<file path="src/rtl/mips_pkg.sv">
// ----------------------------------------------------------------------------
// mips_pkg
//   Definitions shared by the pipeline control blocks: the MIPS opcodes that the
//   hazard and forwarding logic decode, the NOP encoding, and the state type of
//   the hazard/stall controller.
//   This package has no ports.
// ----------------------------------------------------------------------------
package mips_pkg;

    localparam logic [5:0] OP_RTYPE = 6'b000000;
    localparam logic [5:0] OP_J     = 6'b000010;
    localparam logic [5:0] OP_JAL   = 6'b000011;
    localparam logic [5:0] OP_BEQ   = 6'b000100;
    localparam logic [5:0] OP_BNE   = 6'b000101;
    localparam logic [5:0] OP_LUI   = 6'b001111;
    localparam logic [5:0] OP_SW    = 6'b101011;

    // sll $0,$0,0 -- the all-zero word is the pipeline NOP
    localparam logic [31:0] NOP_INSTR = 32'h0000_0000;

    typedef enum logic [1:0] {
        IDLE    = 2'd0,
        LD_WAIT = 2'd1,
        BR_WAIT = 2'd2
    } hz_state_t;

    function automatic int max_int(input int a, input int b);
        return (a > b) ? a : b;
    endfunction

endpackage

</file>
<file path="src/rtl/operand_use_decode.sv">
// ----------------------------------------------------------------------------
// operand_use_decode
//   Tells, from the opcode alone, whether an instruction actually reads its rs
//   and rt fields. Lets hazard detection and forwarding ignore register fields
//   that merely hold immediates or destinations.
// Ports
//   op       in  6  opcode field [31:26] of the instruction
//   rs_used  out 1  instruction reads register rs
//   rt_used  out 1  instruction reads register rt
// ----------------------------------------------------------------------------
module operand_use_decode
    import mips_pkg::*;
(
    input  logic [5:0] op,
    output logic       rs_used,
    output logic       rt_used
);

    // J/JAL carry a jump target and LUI an immediate where rs would sit.
    assign rs_used = !((op == OP_J) || (op == OP_JAL) || (op == OP_LUI));

    // Only R-type, branches and stores read rt; in I-type ALU ops and loads
    // rt is the destination.
    assign rt_used = (op == OP_RTYPE) || (op == OP_BEQ) || (op == OP_BNE) || (op == OP_SW);

endmodule

</file>
<file path="src/rtl/hazard_stall_ctrl.sv">
// ----------------------------------------------------------------------------
// hazard_stall_ctrl
//   Hazard/stall controller for the 5-stage MIPS pipeline. Inserts multi-cycle
//   load-use bubbles and post-branch NOP cycles, and counts stalled cycles.
// Ports
//   clk              in  1      pipeline clock, rising edge
//   rst_n            in  1      asynchronous active-low reset
//   id_ex_mem_read   in  1      instruction in EX is a load
//   id_ex_rt         in  REG_W  load destination in EX
//   ex_mem_mem_read  in  1      instruction in MEM is a load (MEM_LOAD_CHECK=1)
//   ex_mem_rt        in  REG_W  load destination in MEM
//   if_id_instr      in  32     instruction in ID
//   branch_resolved  in  1      branch unit updated the PC; ends branch stall
//   hold_pc          out 1      PC keeps its value
//   hold_if_id       out 1      IF/ID keeps its value
//   flush_if_id      out 1      IF/ID loads a NOP at the next edge
//   bubble_sel       out 1      ID/EX takes zeroed control
//   stall_cycles     out CNT_W  saturating count of cycles with hold_pc=1
// Handshake: none; all inputs are sampled as level signals every cycle.
// ----------------------------------------------------------------------------
module hazard_stall_ctrl
    import mips_pkg::*;
#(
    parameter int REG_W          = 5,
    parameter int LOAD_STALLS    = 1,
    parameter int BRANCH_STALLS  = 1,
    parameter int MEM_LOAD_CHECK = 0,
    parameter int CNT_W          = 16
) (
    input  logic             clk,
    input  logic             rst_n,
    input  logic             id_ex_mem_read,
    input  logic [REG_W-1:0] id_ex_rt,
    input  logic             ex_mem_mem_read,
    input  logic [REG_W-1:0] ex_mem_rt,
    input  logic [31:0]      if_id_instr,
    input  logic             branch_resolved,
    output logic             hold_pc,
    output logic             hold_if_id,
    output logic             flush_if_id,
    output logic             bubble_sel,
    output logic [CNT_W-1:0] stall_cycles
);

    localparam int  MAX_STALLS = max_int(LOAD_STALLS, BRANCH_STALLS);
    localparam int  CW         = $clog2(MAX_STALLS + 1);
    localparam bit  MEM_CHK_EN = (MEM_LOAD_CHECK != 0);
    localparam bit  BR_EN      = (BRANCH_STALLS > 0);

    // ---------------- decode ----------------
    logic [5:0]       op;
    logic [REG_W-1:0] rs;
    logic [REG_W-1:0] rt;
    logic             rs_used;
    logic             rt_used;
    logic             ex_match;
    logic             mem_match;
    logic             lu_hz;
    logic             br_hz;
    logic             unused_instr_bits;

    assign op = if_id_instr[31:26];
    assign rs = REG_W'(if_id_instr[25:21]);
    assign rt = REG_W'(if_id_instr[20:16]);
    assign unused_instr_bits = ^if_id_instr[15:0];

    operand_use_decode u_operand_use_decode (
        .op      (op),
        .rs_used (rs_used),
        .rt_used (rt_used)
    );

    // $zero never carries a dependency, whatever the load targets.
    assign ex_match  = (id_ex_rt != '0) &&
                       ((rs_used && (id_ex_rt == rs)) || (rt_used && (id_ex_rt == rt)));
    assign mem_match = (ex_mem_rt != '0) &&
                       ((rs_used && (ex_mem_rt == rs)) || (rt_used && (ex_mem_rt == rt)));

    assign lu_hz = (id_ex_mem_read && ex_match) || (MEM_CHK_EN && ex_mem_mem_read && mem_match);
    assign br_hz = BR_EN && ((op == OP_BEQ) || (op == OP_BNE));

    // ---------------- FSM ----------------
    hz_state_t     state;
    hz_state_t     state_next;
    logic [CW-1:0] cnt;
    logic [CW-1:0] cnt_next;
    logic          ld_stall;
    logic          br_stall;

    always_ff @(posedge clk or negedge rst_n) begin
        if (!rst_n) begin
            state <= IDLE;
            cnt   <= '0;
        end else begin
            state <= state_next;
            cnt   <= cnt_next;
        end
    end

    always_comb begin
        state_next = state;
        cnt_next   = cnt;
        ld_stall   = 1'b0;
        br_stall   = 1'b0;
        case (state)
            IDLE: begin
                // Load-use first: a dependent branch must wait for its operand
                // before it may advance.
                if (lu_hz) begin
                    ld_stall = 1'b1;
                    if (LOAD_STALLS > 1) begin
                        state_next = LD_WAIT;
                        cnt_next   = CW'(LOAD_STALLS - 1);
                    end
                end else if (br_hz) begin
                    br_stall = 1'b1;
                    if ((BRANCH_STALLS > 1) && !branch_resolved) begin
                        state_next = BR_WAIT;
                        cnt_next   = CW'(BRANCH_STALLS - 1);
                    end
                end
            end
            LD_WAIT: begin
                ld_stall = 1'b1;
                cnt_next = cnt - 1'b1;
                // Back to IDLE, where the hazard is checked afresh.
                if (cnt == CW'(1)) begin
                    state_next = IDLE;
                end
            end
            BR_WAIT: begin
                br_stall = 1'b1;
                cnt_next = cnt - 1'b1;
                // The resolving cycle itself still stalls; release afterwards.
                if ((cnt == CW'(1)) || branch_resolved) begin
                    state_next = IDLE;
                    cnt_next   = '0;
                end
            end
            default: begin
                state_next = IDLE;
                cnt_next   = '0;
            end
        endcase
    end

    // A load stall freezes IF/ID and bubbles EX; a branch stall lets the branch
    // move on and feeds NOPs in behind it. The two are exclusive by construction.
    assign hold_pc     = rst_n && (ld_stall || br_stall);
    assign hold_if_id  = rst_n && ld_stall;
    assign bubble_sel  = rst_n && ld_stall;
    assign flush_if_id = rst_n && br_stall;

    // ---------------- stall counter ----------------
    always_ff @(posedge clk or negedge rst_n) begin
        if (!rst_n) begin
            stall_cycles <= '0;
        end else if (hold_pc && (stall_cycles != '1)) begin
            stall_cycles <= stall_cycles + CNT_W'(1);
        end
    end

endmodule

</file>
<file path="config.mk">
export PLATFORM = ihp-sg13g2
export DESIGN_NAME = hazard_stall_ctrl
export DESIGN_NICKNAME = d
export VERILOG_FILES = /design/src/rtl/mips_pkg.sv /design/src/rtl/operand_use_decode.sv /design/src/rtl/hazard_stall_ctrl.sv
export SDC_FILE = /design/constraint.sdc
export NUM_CORES = 1
export LEC_CHECK = 0
export ABC_AREA = 1
export BUFFER_PORTS_ARGS = -buffer_cell sg13g2_buf_2
export CAP_MARGIN = 10
export CELL_PAD_IN_SITES_DETAIL_PLACEMENT = 0
export CELL_PAD_IN_SITES_GLOBAL_PLACEMENT = 1
export CORE_ASPECT_RATIO = 1.2
export CORE_MARGIN = 20
export CORE_UTILIZATION = 35
export CTS_BUF_LIST = sg13g2_buf_8
export DETAILED_ROUTE_END_ITERATION = 8
export HOLD_SLACK_MARGIN = 0.02
export PLACE_DENSITY_LB_ADDON = 0.1
export SLEW_MARGIN = 40
export SYNTH_ARGS = -nofsm -noshare
export SYNTH_HDL_FRONTEND = slang
export SYNTH_HIERARCHICAL = 1
export SYNTH_SLANG_ARGS = --single-unit
</file>
<file path="constraint.sdc">
create_clock -name clk -period 2.4 [get_ports clk]
set_clock_uncertainty 0.05 [all_clocks]
set_input_delay 0.48 -clock clk [delete_from_list [all_inputs] [get_ports clk]]
set_output_delay 0.48 -clock clk [all_outputs]
set_load 0.1 [all_outputs]
</file>
==> results of run 1 <==
-- cell usage in the layout (no fill, tap or decap), types with 4 or more instances in the layout --
cell type / count
sg13g2_a21oi_1: 4
sg13g2_buf_1: 10
sg13g2_buf_2: 44
sg13g2_buf_8: 5
sg13g2_dfrbpq_1: 16
sg13g2_inv_1: 18
sg13g2_nand2_1: 31
sg13g2_nand2_2: 14
sg13g2_nand3_1: 22
sg13g2_nor2_1: 10
sg13g2_nor2b_1: 11
sg13g2_nor3_1: 5
sg13g2_nor3_2: 4
sg13g2_o21ai_1: 5
sg13g2_xnor2_1: 4
sg13g2_xor2_1: 6
-- power breakdown --
part           total, mW  internal [mW]  switching (mW)
combinational      0.137         0.0422          0.0951
sequential         0.392          0.378          0.0140
clock              0.223          0.153          0.0696
-- layer usage --
layer	vias up	track usage, %
Metal5	-	0
Metal4	0	0.1379
Metal2	494	12.00
Metal1	652	-
Metal3	16	7.219
-- logic make-up (layout without fill, tap and decap cells) --
family                    Yosys count  after routing  synth area share, %
AOI/OAI and AO/OA                  11             11                5.028
and+or+nand+nor                   103            103                43.48
buffers and inverters              25             80                7.843
xor gates and xnor gates           10             10                6.820
DFF                                16             16                36.83
-- layout make-up --
type	count	area, um2
inverters	21	119.8
clock buffers	5	117.9
multi-input cells	124	1178
repair buffers	54	471.7
fillers	360	2930
flip-flops and latches	16	783.8
-- per-stage QoR --
stage          total power, mW  instances  hold WS [ps]
3_3_place_gp            0.5298        213         240.2
5_1_grt                 0.7802        220         268.5
2_1_floorplan           0.4915        165         493.5
6_report                0.7517        220         246.8
4_1_cts                 0.7584        218         251.2
3_5_place_dp            0.5337        213         242.2
-- critical path, delay by kind of cell --
| kind | cells | cell delay (ps) |
|---|---|---|
| AOI/OAI and AO/OA | 1 | 60 |
| buffers and inverters | 3 | 340 |
| and+or+nand+nor | 8 | 650 |
-- worst max-delay path by stage --
stage,endpoint,from
6_report,hold_pc,if_id_instr[30]
3_5_place_dp,stall_cycles[2]$_DFFE_PN0P_,stall_cycles[0]$_DFFE_PN0P_
4_1_cts,stall_cycles[2]$_DFFE_PN0P_,stall_cycles[0]$_DFFE_PN0P_
5_1_grt,stall_cycles[0]$_DFFE_PN0P_,stall_cycles[0]$_DFFE_PN0P_
2_1_floorplan,hold_if_id,if_id_instr[30]
3_3_place_gp,hold_pc,if_id_instr[30]
==> metrics, run 1 <==
outcome=finished, final reports clean; routability-driven placement congestion ratio=0.5264; remaining number of nets flagged by the antenna check after routing=0; CP Class=input pin to output pin; DRC violation total after the first TritonRoute iteration=34; netlist area before placement=2128 um2; slew of the pin with the lowest slew margin=234.4 ps; Max-Slew Margin vs Limit=90.65%; Core Area=5601 um2; number of antenna violations at the first check in global routing=0; total number of nets in the final design=269; CTS tree=done; largest cells by area after synthesis=sg13g2_dfrbpq_1, sg13g2_nand2_1, sg13g2_nand3_1, sg13g2_nand2_2, sg13g2_nor2b_1; Hold Crit Depth=2; length of routed wiring on Metal2=2.470 mm; number of port buffers=43; Setup WS post-layout=324.3 ps; worst hold path startpoint=stall_cycles[8]$_DFFE_PN0P_; detailed-placement wirelength estimate=3.844 mm; Clock Root Buffer=sg13g2_buf_8; leading cell type by number of instances after synthesis=sg13g2_nand2_1; final standard cell utilization of the core=47.68%; horizontal die dimension=111.2 um; Worst EP arrival=1550 ps; count of synthesis-stage warnings from yosys=4; Boundary Pins=67; Maximum Capacitance Violations=0; Commonest cells post-synth=sg13g2_nand2_1, sg13g2_nand3_1, sg13g2_inv_1, sg13g2_dfrbpq_1, sg13g2_nand2_2; syn nets=212; number of flip-flops in the largest register=16; largest reg by FF count=stall_cycles; via count of the first global-routing pass=1,146; cts repair resizes=0; Metal4 Wirelength=145 um; Post-route DRC=0; cell with the biggest individual delay on the critical path=sg13g2_buf_2; Sinks on Clock Net=16; number of setup violations in the final report=0; most used cell along the critical path=sg13g2_nand2_1; largest stage delay on the critical path=240 ps; start of the worst register-to-register path=stall_cycles[0]$_DFFE_PN0P_; final cell area excluding filler cells=2671 um2; CTS Hold Bufs=0; total gr overflow=0; synthesized area divided by synthesized cell count=12.90 um2; largest net degree at the start of global routing=9; number of cells on the worst reg-to-reg path=12; highest clock rate=481.8 MHz; Row Count=21; Die Area=13,940 um2; later-pin clock latency in the skew report=140 ps; fraction of final layout cells sized beyond drive strength 1=32.73%; class of the tightest hold or removal check=register to register; global-route wire length before repair=7.005 mm; wire length per cell=20.88 um; largest registers=stall_cycles (16); Via Count=1,162; number of iterations in the first detailed-routing pass=4; cell-by-cell trace of the critical path=buf_2 > nor2_2 > nand3_1 > nand2_1 > inv_1 > a21oi_1 > nand4_1 > nand2_1 > nand2_1 > nand2_1 > nand2_1 > buf_2; maximum buffer depth of the clock tree=2; Metal3 WL post-DR=1.976 mm; number of endpoints with negative hold slack in the final report=0; R2R Path End=stall_cycles[2]$_DFFE_PN0P_; n_diodes=0; cts bufs inserted=5; sequential area share after synthesis=36.83%; max-fanout violation count=0; setup bufs post-CTS=0; leading area contributor after synthesis=sg13g2_dfrbpq_1; leakage dissipation=192.3 nW; overall die height=125.4 um; Power Density=281.5 nW/um2; Clk pin slew, worst setup/hold paths=20 ps; Initial Util=38.00%; Hold Path End=stall_cycles[8]$_DFFE_PN0P_; peak ir drop on the vdd network=2.109 mV; synthesis-to-finish area growth=25.49%; number of well taps=0; area share of the largest cell type after synthesis=36.83%; period utilization=86.49%; highest routing layer actually used=Metal4; total routing usage reported by global routing=4.683%; Routed WL=4.593 mm; standard cell area after detailed placement=2537 um2; Synth Register Bits=16; Max Slew Vio Count=0; worst-path maximum fanout=6; Main synth FF type=sg13g2_dfrbpq_1; Fin Setup TNS=0 ps; number of vias per cell=5.282; CTS H-Tree Depth=2; required arrival time at the worst endpoint=1870 ps; register-to-register path setup slack=340 ps; critical path startpoint category=input pin; RSZ-0062 raised after global routing=false; crit path time final=2076 ps; Placement Setup Slack=236.2 ps; type of element capturing the critical path=output pin; gate count of the mapped netlist=165; number of library cell types mapped by synthesis=24
Note: power is estimated with default switching activity, not from simulation.
==> run 2: changes to the inputs <==
--- a/config.mk
+++ b/config.mk
@@ -5,7 +5,6 @@
 export SDC_FILE = /design/constraint.sdc
 export NUM_CORES = 1
 export LEC_CHECK = 0
-export ABC_AREA = 1
 export BUFFER_PORTS_ARGS = -buffer_cell sg13g2_buf_2
 export CAP_MARGIN = 10
 export CELL_PAD_IN_SITES_DETAIL_PLACEMENT = 0
==> run 2 against run 1 <==
  * Via count decreased by 28%
  * Die area decreased by 9.2%
  * Flip-flop and latch count unchanged
  * Combinational power about the same
  * Clock power about the same
  * Highest routed layer unchanged
==> metrics, run 2 <==
RSZ-0062 raised after global routing=false; Tot Pwr=0.7576 mW (+0.78%); Clock Root Buffer=sg13g2_buf_8; largest net degree at the start of global routing=9 (unchanged); Post-route DRC=0 (unchanged); cts repair resizes=0 (unchanged); fraction of synthesized area in multiplexers=0.9891% (+0.99 points); Compound-Gate Fraction of Synth Area=5.636% (+0.61 points); required arrival time at the worst endpoint=1870 ps (about the same); outcome=finished, final reports clean; number of well taps=0 (unchanged); Initial Util=36.90% (-1.1 points); largest registers=stall_cycles (16); CP Class=input pin to output pin; parity-gate share of the synthesized area counting xor and xnor cells=18.20% (+11 points); largest reg by FF count=stall_cycles; fraction of final layout cells sized beyond drive strength 1=40.00% (+7.3 points); synthesis-to-finish area growth=27.99%; Hold Path End=stall_cycles[7]$_DFFE_PN0P_; gate count of the mapped netlist=105 (-36%); total number of nets in the final design=204 (-24%); Synth Register Bits=16 (unchanged); crit path time final=2158 ps (+82.10 ps); Commonest cells post-synth=sg13g2_dfrbpq_1, sg13g2_xor2_1, sg13g2_nor2_1, sg13g2_xnor2_1, sg13g2_inv_1; later-pin clock latency in the skew report=140 ps (about the same); class of the tightest hold or removal check=register to register; detailed-placement wirelength estimate=3.127 mm (-19%); Sinks on Clock Net=16 (unchanged); Routed WL=3.745 mm (-18%); leakage dissipation=177.1 nW (-7.9%); worst hold path startpoint=stall_cycles[7]$_DFFE_PN0P_; type of element capturing the critical path=output pin; syn nets=152 (-28%); horizontal die dimension=106.1 um (-4.6%); Power Density=322.7 nW/um2 (+15%); number of setup violations in the final report=0 (unchanged); total gr overflow=0 (unchanged); area share of the largest cell type after synthesis=42.73% (+5.9 points); global-route wire length before repair=5.724 mm (-18%); CTS Hold Bufs=0 (unchanged); start of the worst register-to-register path=stall_cycles[1]$_DFFE_PN0P_; via count of the first global-routing pass=901 (-21%); highest clock rate=463.4 MHz (-3.8%); Clk pin slew, worst setup/hold paths=20 ps (about the same); Maximum Capacitance Violations=0 (unchanged); Main synth FF type=sg13g2_dfrbpq_1; most common library cell in the layout ignoring fill and taps=sg13g2_buf_2; synthesized area divided by synthesized cell count=17.47 um2 (+35%); number of iterations in the first detailed-routing pass=4 (unchanged); number of flip-flops in the largest register=16 (unchanged); max-fanout violation count=0 (unchanged); Max Slew Vio Count=0 (unchanged); slew of the pin with the lowest slew margin=268.9 ps (+34.53 ps); period utilization=89.91% (+3.4 points); setup bufs post-CTS=0 (unchanged); Max-Slew Margin vs Limit=89.28% (-1.4 points); number of endpoints with negative hold slack in the final report=0 (unchanged); peak ir drop on the vdd network=2.559 mV (+21%); count of synthesis-stage warnings from yosys=4 (unchanged); leading cell type by number of instances after synthesis=sg13g2_dfrbpq_1; number of port buffers=43 (unchanged); Boundary Pins=67 (unchanged); number of antenna violations at the first check in global routing=0 (unchanged); worst-path maximum fanout=3 (-3); number of library cell types mapped by synthesis=30 (+25%); cts bufs inserted=5 (unchanged); maximum buffer depth of the clock tree=2 (unchanged); number of vias per cell=5.400 (+2.2%); final standard cell utilization of the core=47.23% (-0.46 points); Hold Crit Depth=1 (-1); wire length per cell=24.16 um (+16%); dominant combinational cell family by area after synthesis=simple AND/OR/NAND/NOR gates; Die Area=12,660 um2 (-9.2%); leading cell types in the layout, fill and taps excluded=sg13g2_buf_2, sg13g2_dfrbpq_1, sg13g2_xor2_1; largest cells by area after synthesis=sg13g2_dfrbpq_1, sg13g2_xor2_1, sg13g2_xnor2_1, sg13g2_nor3_2, sg13g2_nor2_1; Row Count=20 (-4.8%); remaining number of nets flagged by the antenna check after routing=0 (unchanged); register-to-register path setup slack=790 ps (+450 ps); Fin Setup TNS=0 ps (unchanged); number of cells on the worst reg-to-reg path=8 (-4); critical path startpoint category=input pin; CTS H-Tree Depth=2 (unchanged); overall die height=119.3 um (-4.9%); leading area contributor after synthesis=sg13g2_dfrbpq_1; DRC violation total after the first TritonRoute iteration=26 (-24%); R2R Path End=stall_cycles[3]$_DFFE_PN0P_; Worst EP arrival=1630 ps (+80 ps); netlist area before placement=1834 um2 (-14%); Via Count=837 (-28%); CTS tree=done; simple-gate area share of the yosys netlist=27.89% (-16 points); Core Area=4971 um2 (-11%); sequential area share after synthesis=42.73% (+5.9 points); routability-driven placement congestion ratio=0.5124 (-2.7%); total routing usage reported by global routing=4.273% (-0.41 points); n_diodes=0 (unchanged)
run 2: report_power, final:
group          total, mW  internal [mW]  switching, mW
logic              0.140         0.0390          0.101
registers          0.394          0.377         0.0169
clock network      0.223          0.153         0.0702
total              0.758          0.569          0.188
run 2: area by class of cell:
| type | instances | area [um2] |
|---|---|---|
| sequential | 16 | 783.8 |
| multi-input combinational | 79 | 981.6 |
| timing repair buffer | 48 | 426.4 |
| clock buffer | 5 | 117.9 |
| fill | 302 | 2624 |
| inverter | 7 | 38.10 |
run 2: worst max-delay path by stage:
stage | endpoint | slack, ps | cells past startpoint | startpoint
2_1_floorplan | hold_if_id | 0.06 | 7 | if_id_instr[26]
3_3_place_gp | hold_pc | 260 | 9 | if_id_instr[26]
3_5_place_dp | hold_pc | 240 | 9 | if_id_instr[26]
4_1_cts | hold_pc | 230 | 9 | if_id_instr[26]
5_1_grt | hold_pc | 120 | 9 | if_id_instr[26]
6_report | hold_pc | 240 | 9 | if_id_instr[26]
run 2: logic make-up after synthesis:
family	after synthesis
multiplexers	1
buffers and inverters	10
AO/OA/AOI/OAI	9
XOR/XNOR	23
AND/OR/NAND/NOR	46
flip-flops	16
run 2: routing by layer:
layer | GRT usage, % | wire, um | share of wire, % | up-vias
Metal1 | - | - | - | 484
Metal2 | 11.52 | 2268 | 61 | 343
Metal3 | 6.226 | 1447 | 39 | 10
Metal4 | 0 | 28 | 0.75 | 0
Metal5 | 0 | 0 | 0 | -
run 2: through the flow:
step	setup slack, ps	instance area [um2]	hold slack, ps	instances
detailed placement	236.2	2230	234.6	150
global placement	258.7	2230	230.3	150
CTS	234.5	2348	241.1	155
finish	242.2	2348	235.0	155
global route	120.5	2348	253.7	155
floorplan	0.06151	1851	500.3	105
run 2: critical path, cell delays in order:
cell	delay, ps
sg13g2_buf_2	60
sg13g2_nor2b_2	80
sg13g2_or4_1	170
sg13g2_a21oi_2	80
sg13g2_and2_1	100
sg13g2_a22oi_1	110
sg13g2_o21ai_1	190
sg13g2_and2_1	140
sg13g2_buf_2	220
==> run 3: changes to the inputs <==
--- a/config.mk
+++ b/config.mk
@@ -10,7 +10,6 @@
 export CELL_PAD_IN_SITES_DETAIL_PLACEMENT = 0
 export CELL_PAD_IN_SITES_GLOBAL_PLACEMENT = 1
 export CORE_ASPECT_RATIO = 1.2
-export CORE_MARGIN = 20
 export CORE_UTILIZATION = 35
 export CTS_BUF_LIST = sg13g2_buf_8
 export DETAILED_ROUTE_END_ITERATION = 8
==> run 3 against run 2 <==
  * Sequential power barely moved
  * Global-route usage increased by 0.52 points
  * First-iteration DRC count is 50% lower
  * Sequential share of layout area unchanged
  * Critical path type unchanged
  * Largest cell class unchanged
==> metrics, run 3 (synthesis gave the netlist of run 2 again) <==
outcome=finished, final reports clean; cell-by-cell trace of the critical path=buf_2 > nor2b_2 > or4_1 > a21oi_2 > and2_1 > a22oi_1 > o21ai_1 > and2_1 > buf_2; largest registers=stall_cycles (16); number of vias per cell=5.465 (+1.2%); number of cells on the worst reg-to-reg path=8 (unchanged); period utilization=88.89% (-1.0 points); Die Area=11,550 um2 (-8.7%); fill cell total of the finished layout=293 (-3.0%); worst-path maximum fanout=3 (unchanged); total gr overflow=0 (unchanged); number of well taps=0 (unchanged); via count of the first global-routing pass=933 (+3.6%); Metal3 WL post-DR=1.441 mm (-0.41%); remaining number of nets flagged by the antenna check after routing=0 (unchanged); Power Density=323.1 nW/um2 (+0.12%); later-pin clock latency in the skew report=140 ps (about the same); CTS Hold Bufs=0 (unchanged); horizontal die dimension=101.1 um (-4.7%); total number of nets in the final design=204 (unchanged); crit path time final=2133 ps (-24.45 ps); wire length per cell=23.88 um (-1.2%); Boundary Pins=67 (unchanged); n_diodes=0 (unchanged); most common library cell in the layout ignoring fill and taps=sg13g2_buf_2; area of the multi-input gates=981.6 um2 (unchanged); Fin Setup TNS=0 ps (unchanged); Initial Util=36.90% (unchanged); number of iterations in the first detailed-routing pass=4 (unchanged); routability-driven placement congestion ratio=0.5137 (+0.25%); Placed Instances=150 (unchanged); type of element capturing the critical path=output pin; number of setup violations in the final report=0 (unchanged); largest net degree at the start of global routing=9 (unchanged); register area=783.8 um2 (unchanged); largest stage delay on the critical path=220 ps (about the same); global-route wire length before repair=5.868 mm (+2.5%); Post-route DRC=0 (unchanged); cts bufs inserted=5 (unchanged); number of port buffers=43 (unchanged); Core Area=4971 um2 (unchanged); overall die height=114.3 um (-4.2%); total routing usage reported by global routing=4.795% (+0.52 points); setup bufs post-CTS=0 (unchanged); number of antenna violations at the first check in global routing=0 (unchanged); Post-Layout Cell Count=155 (unchanged); cell with the biggest individual delay on the critical path=sg13g2_buf_2; Tot Pwr=0.7585 mW (+0.12%); largest reg by FF count=stall_cycles; Routed WL=3.701 mm (-1.2%); Sinks on Clock Net=16 (unchanged); CTS tree=done; CP Class=input pin to output pin; Clock Root Buffer=sg13g2_buf_8; fraction of final layout cells sized beyond drive strength 1=40.00% (unchanged); required arrival time at the worst endpoint=1870 ps (about the same); class of the tightest hold or removal check=register to register; leading cell types in the layout, fill and taps excluded=sg13g2_buf_2, sg13g2_dfrbpq_1, sg13g2_xor2_1; synthesis-to-finish area growth=27.99% (unchanged); leakage dissipation=177.5 nW (+0.22%); slew of the pin with the lowest slew margin=242.9 ps (-26.02 ps); detailed-placement wirelength estimate=3.076 mm (-1.6%); Maximum Capacitance Violations=0 (unchanged); cts repair resizes=0 (unchanged); number of endpoints with negative hold slack in the final report=0 (unchanged); critical path startpoint category=input pin; Worst EP arrival=1600 ps (-30 ps); Row Count=20 (unchanged); RSZ-0062 raised after global routing=false; Max-Slew Margin vs Limit=90.31% (+1.0 points); maximum buffer depth of the clock tree=2 (unchanged); Clk pin slew, worst setup/hold paths=20 ps (about the same); Hold Crit Depth=1 (unchanged); length of routed wiring on Metal2=2.241 mm (-1.2%); max-fanout violation count=0 (unchanged); Max Slew Vio Count=0 (unchanged); DRC violation total after the first TritonRoute iteration=13 (-50%); number of flip-flops in the largest register=16 (unchanged); Via Count=847 (+1.2%); peak ir drop on the vdd network=2.216 mV (-13%); Metal4 Wirelength=18 um (-36%); highest clock rate=468.7 MHz (+1.1%); CTS H-Tree Depth=2 (unchanged)
run 3: metrics by stage:
stage	hold slack (ps)	setup slack [ps]	utilization [%]	cell area (um2)
2_1_floorplan	500.3	0.06151	-	1851
3_3_place_gp	231.4	262.9	44.85	2230
3_5_place_dp	233.9	260.2	44.85	2230
4_1_cts	241.6	257.3	47.23	2348
5_1_grt	252.0	184.3	47.23	2348
6_report	238.0	266.7	47.23	2348
run 3: path summary, 6_finish.rpt:
check	from	to	slack, ps
max	if_id_instr[26]	hold_pc	270
min	stall_cycles[12]$_DFFE_PN0P_	stall_cycles[12]$_DFFE_PN0P_	240
max reg2reg	stall_cycles[1]$_DFFE_PN0P_	stall_cycles[9]$_DFFE_PN0P_	810
min reg2reg	stall_cycles[12]$_DFFE_PN0P_	stall_cycles[12]$_DFFE_PN0P_	240
max in group asynchronous	rst_n	stall_cycles[12]$_DFFE_PN0P_	1500
min in group asynchronous	rst_n	stall_cycles[3]$_DFFE_PN0P_	500
run 3: report_power, final:
part           switching (mW)  internal [mW]
Sequential             0.0172          0.377
Clock                  0.0714          0.153
Combinational           0.101         0.0389
Total                   0.189          0.569
run 3: routing by layer:
metal   up-vias  track usage [%]  share of wire [%]
Metal1      482                -                  -
Metal2      357            13.44                 61
Metal3        8            6.867                 39
Metal4        0                0               0.49
Metal5        -                0                  0
run 3: cell type report:
type / count / share of cell area, %
clock buffer: 5 / 5.023
inverter: 7 / 1.623
multi-input combinational: 79 / 41.81
sequential: 16 / 33.38
timing repair buffer: 48 / 18.16
run 3: critical path, delay by kind of cell:
kind	cells	cell delay [ps]
AOI/OAI and AO/OA	3	350
and+or+nand+nor	4	490
buffers and inverters	2	280
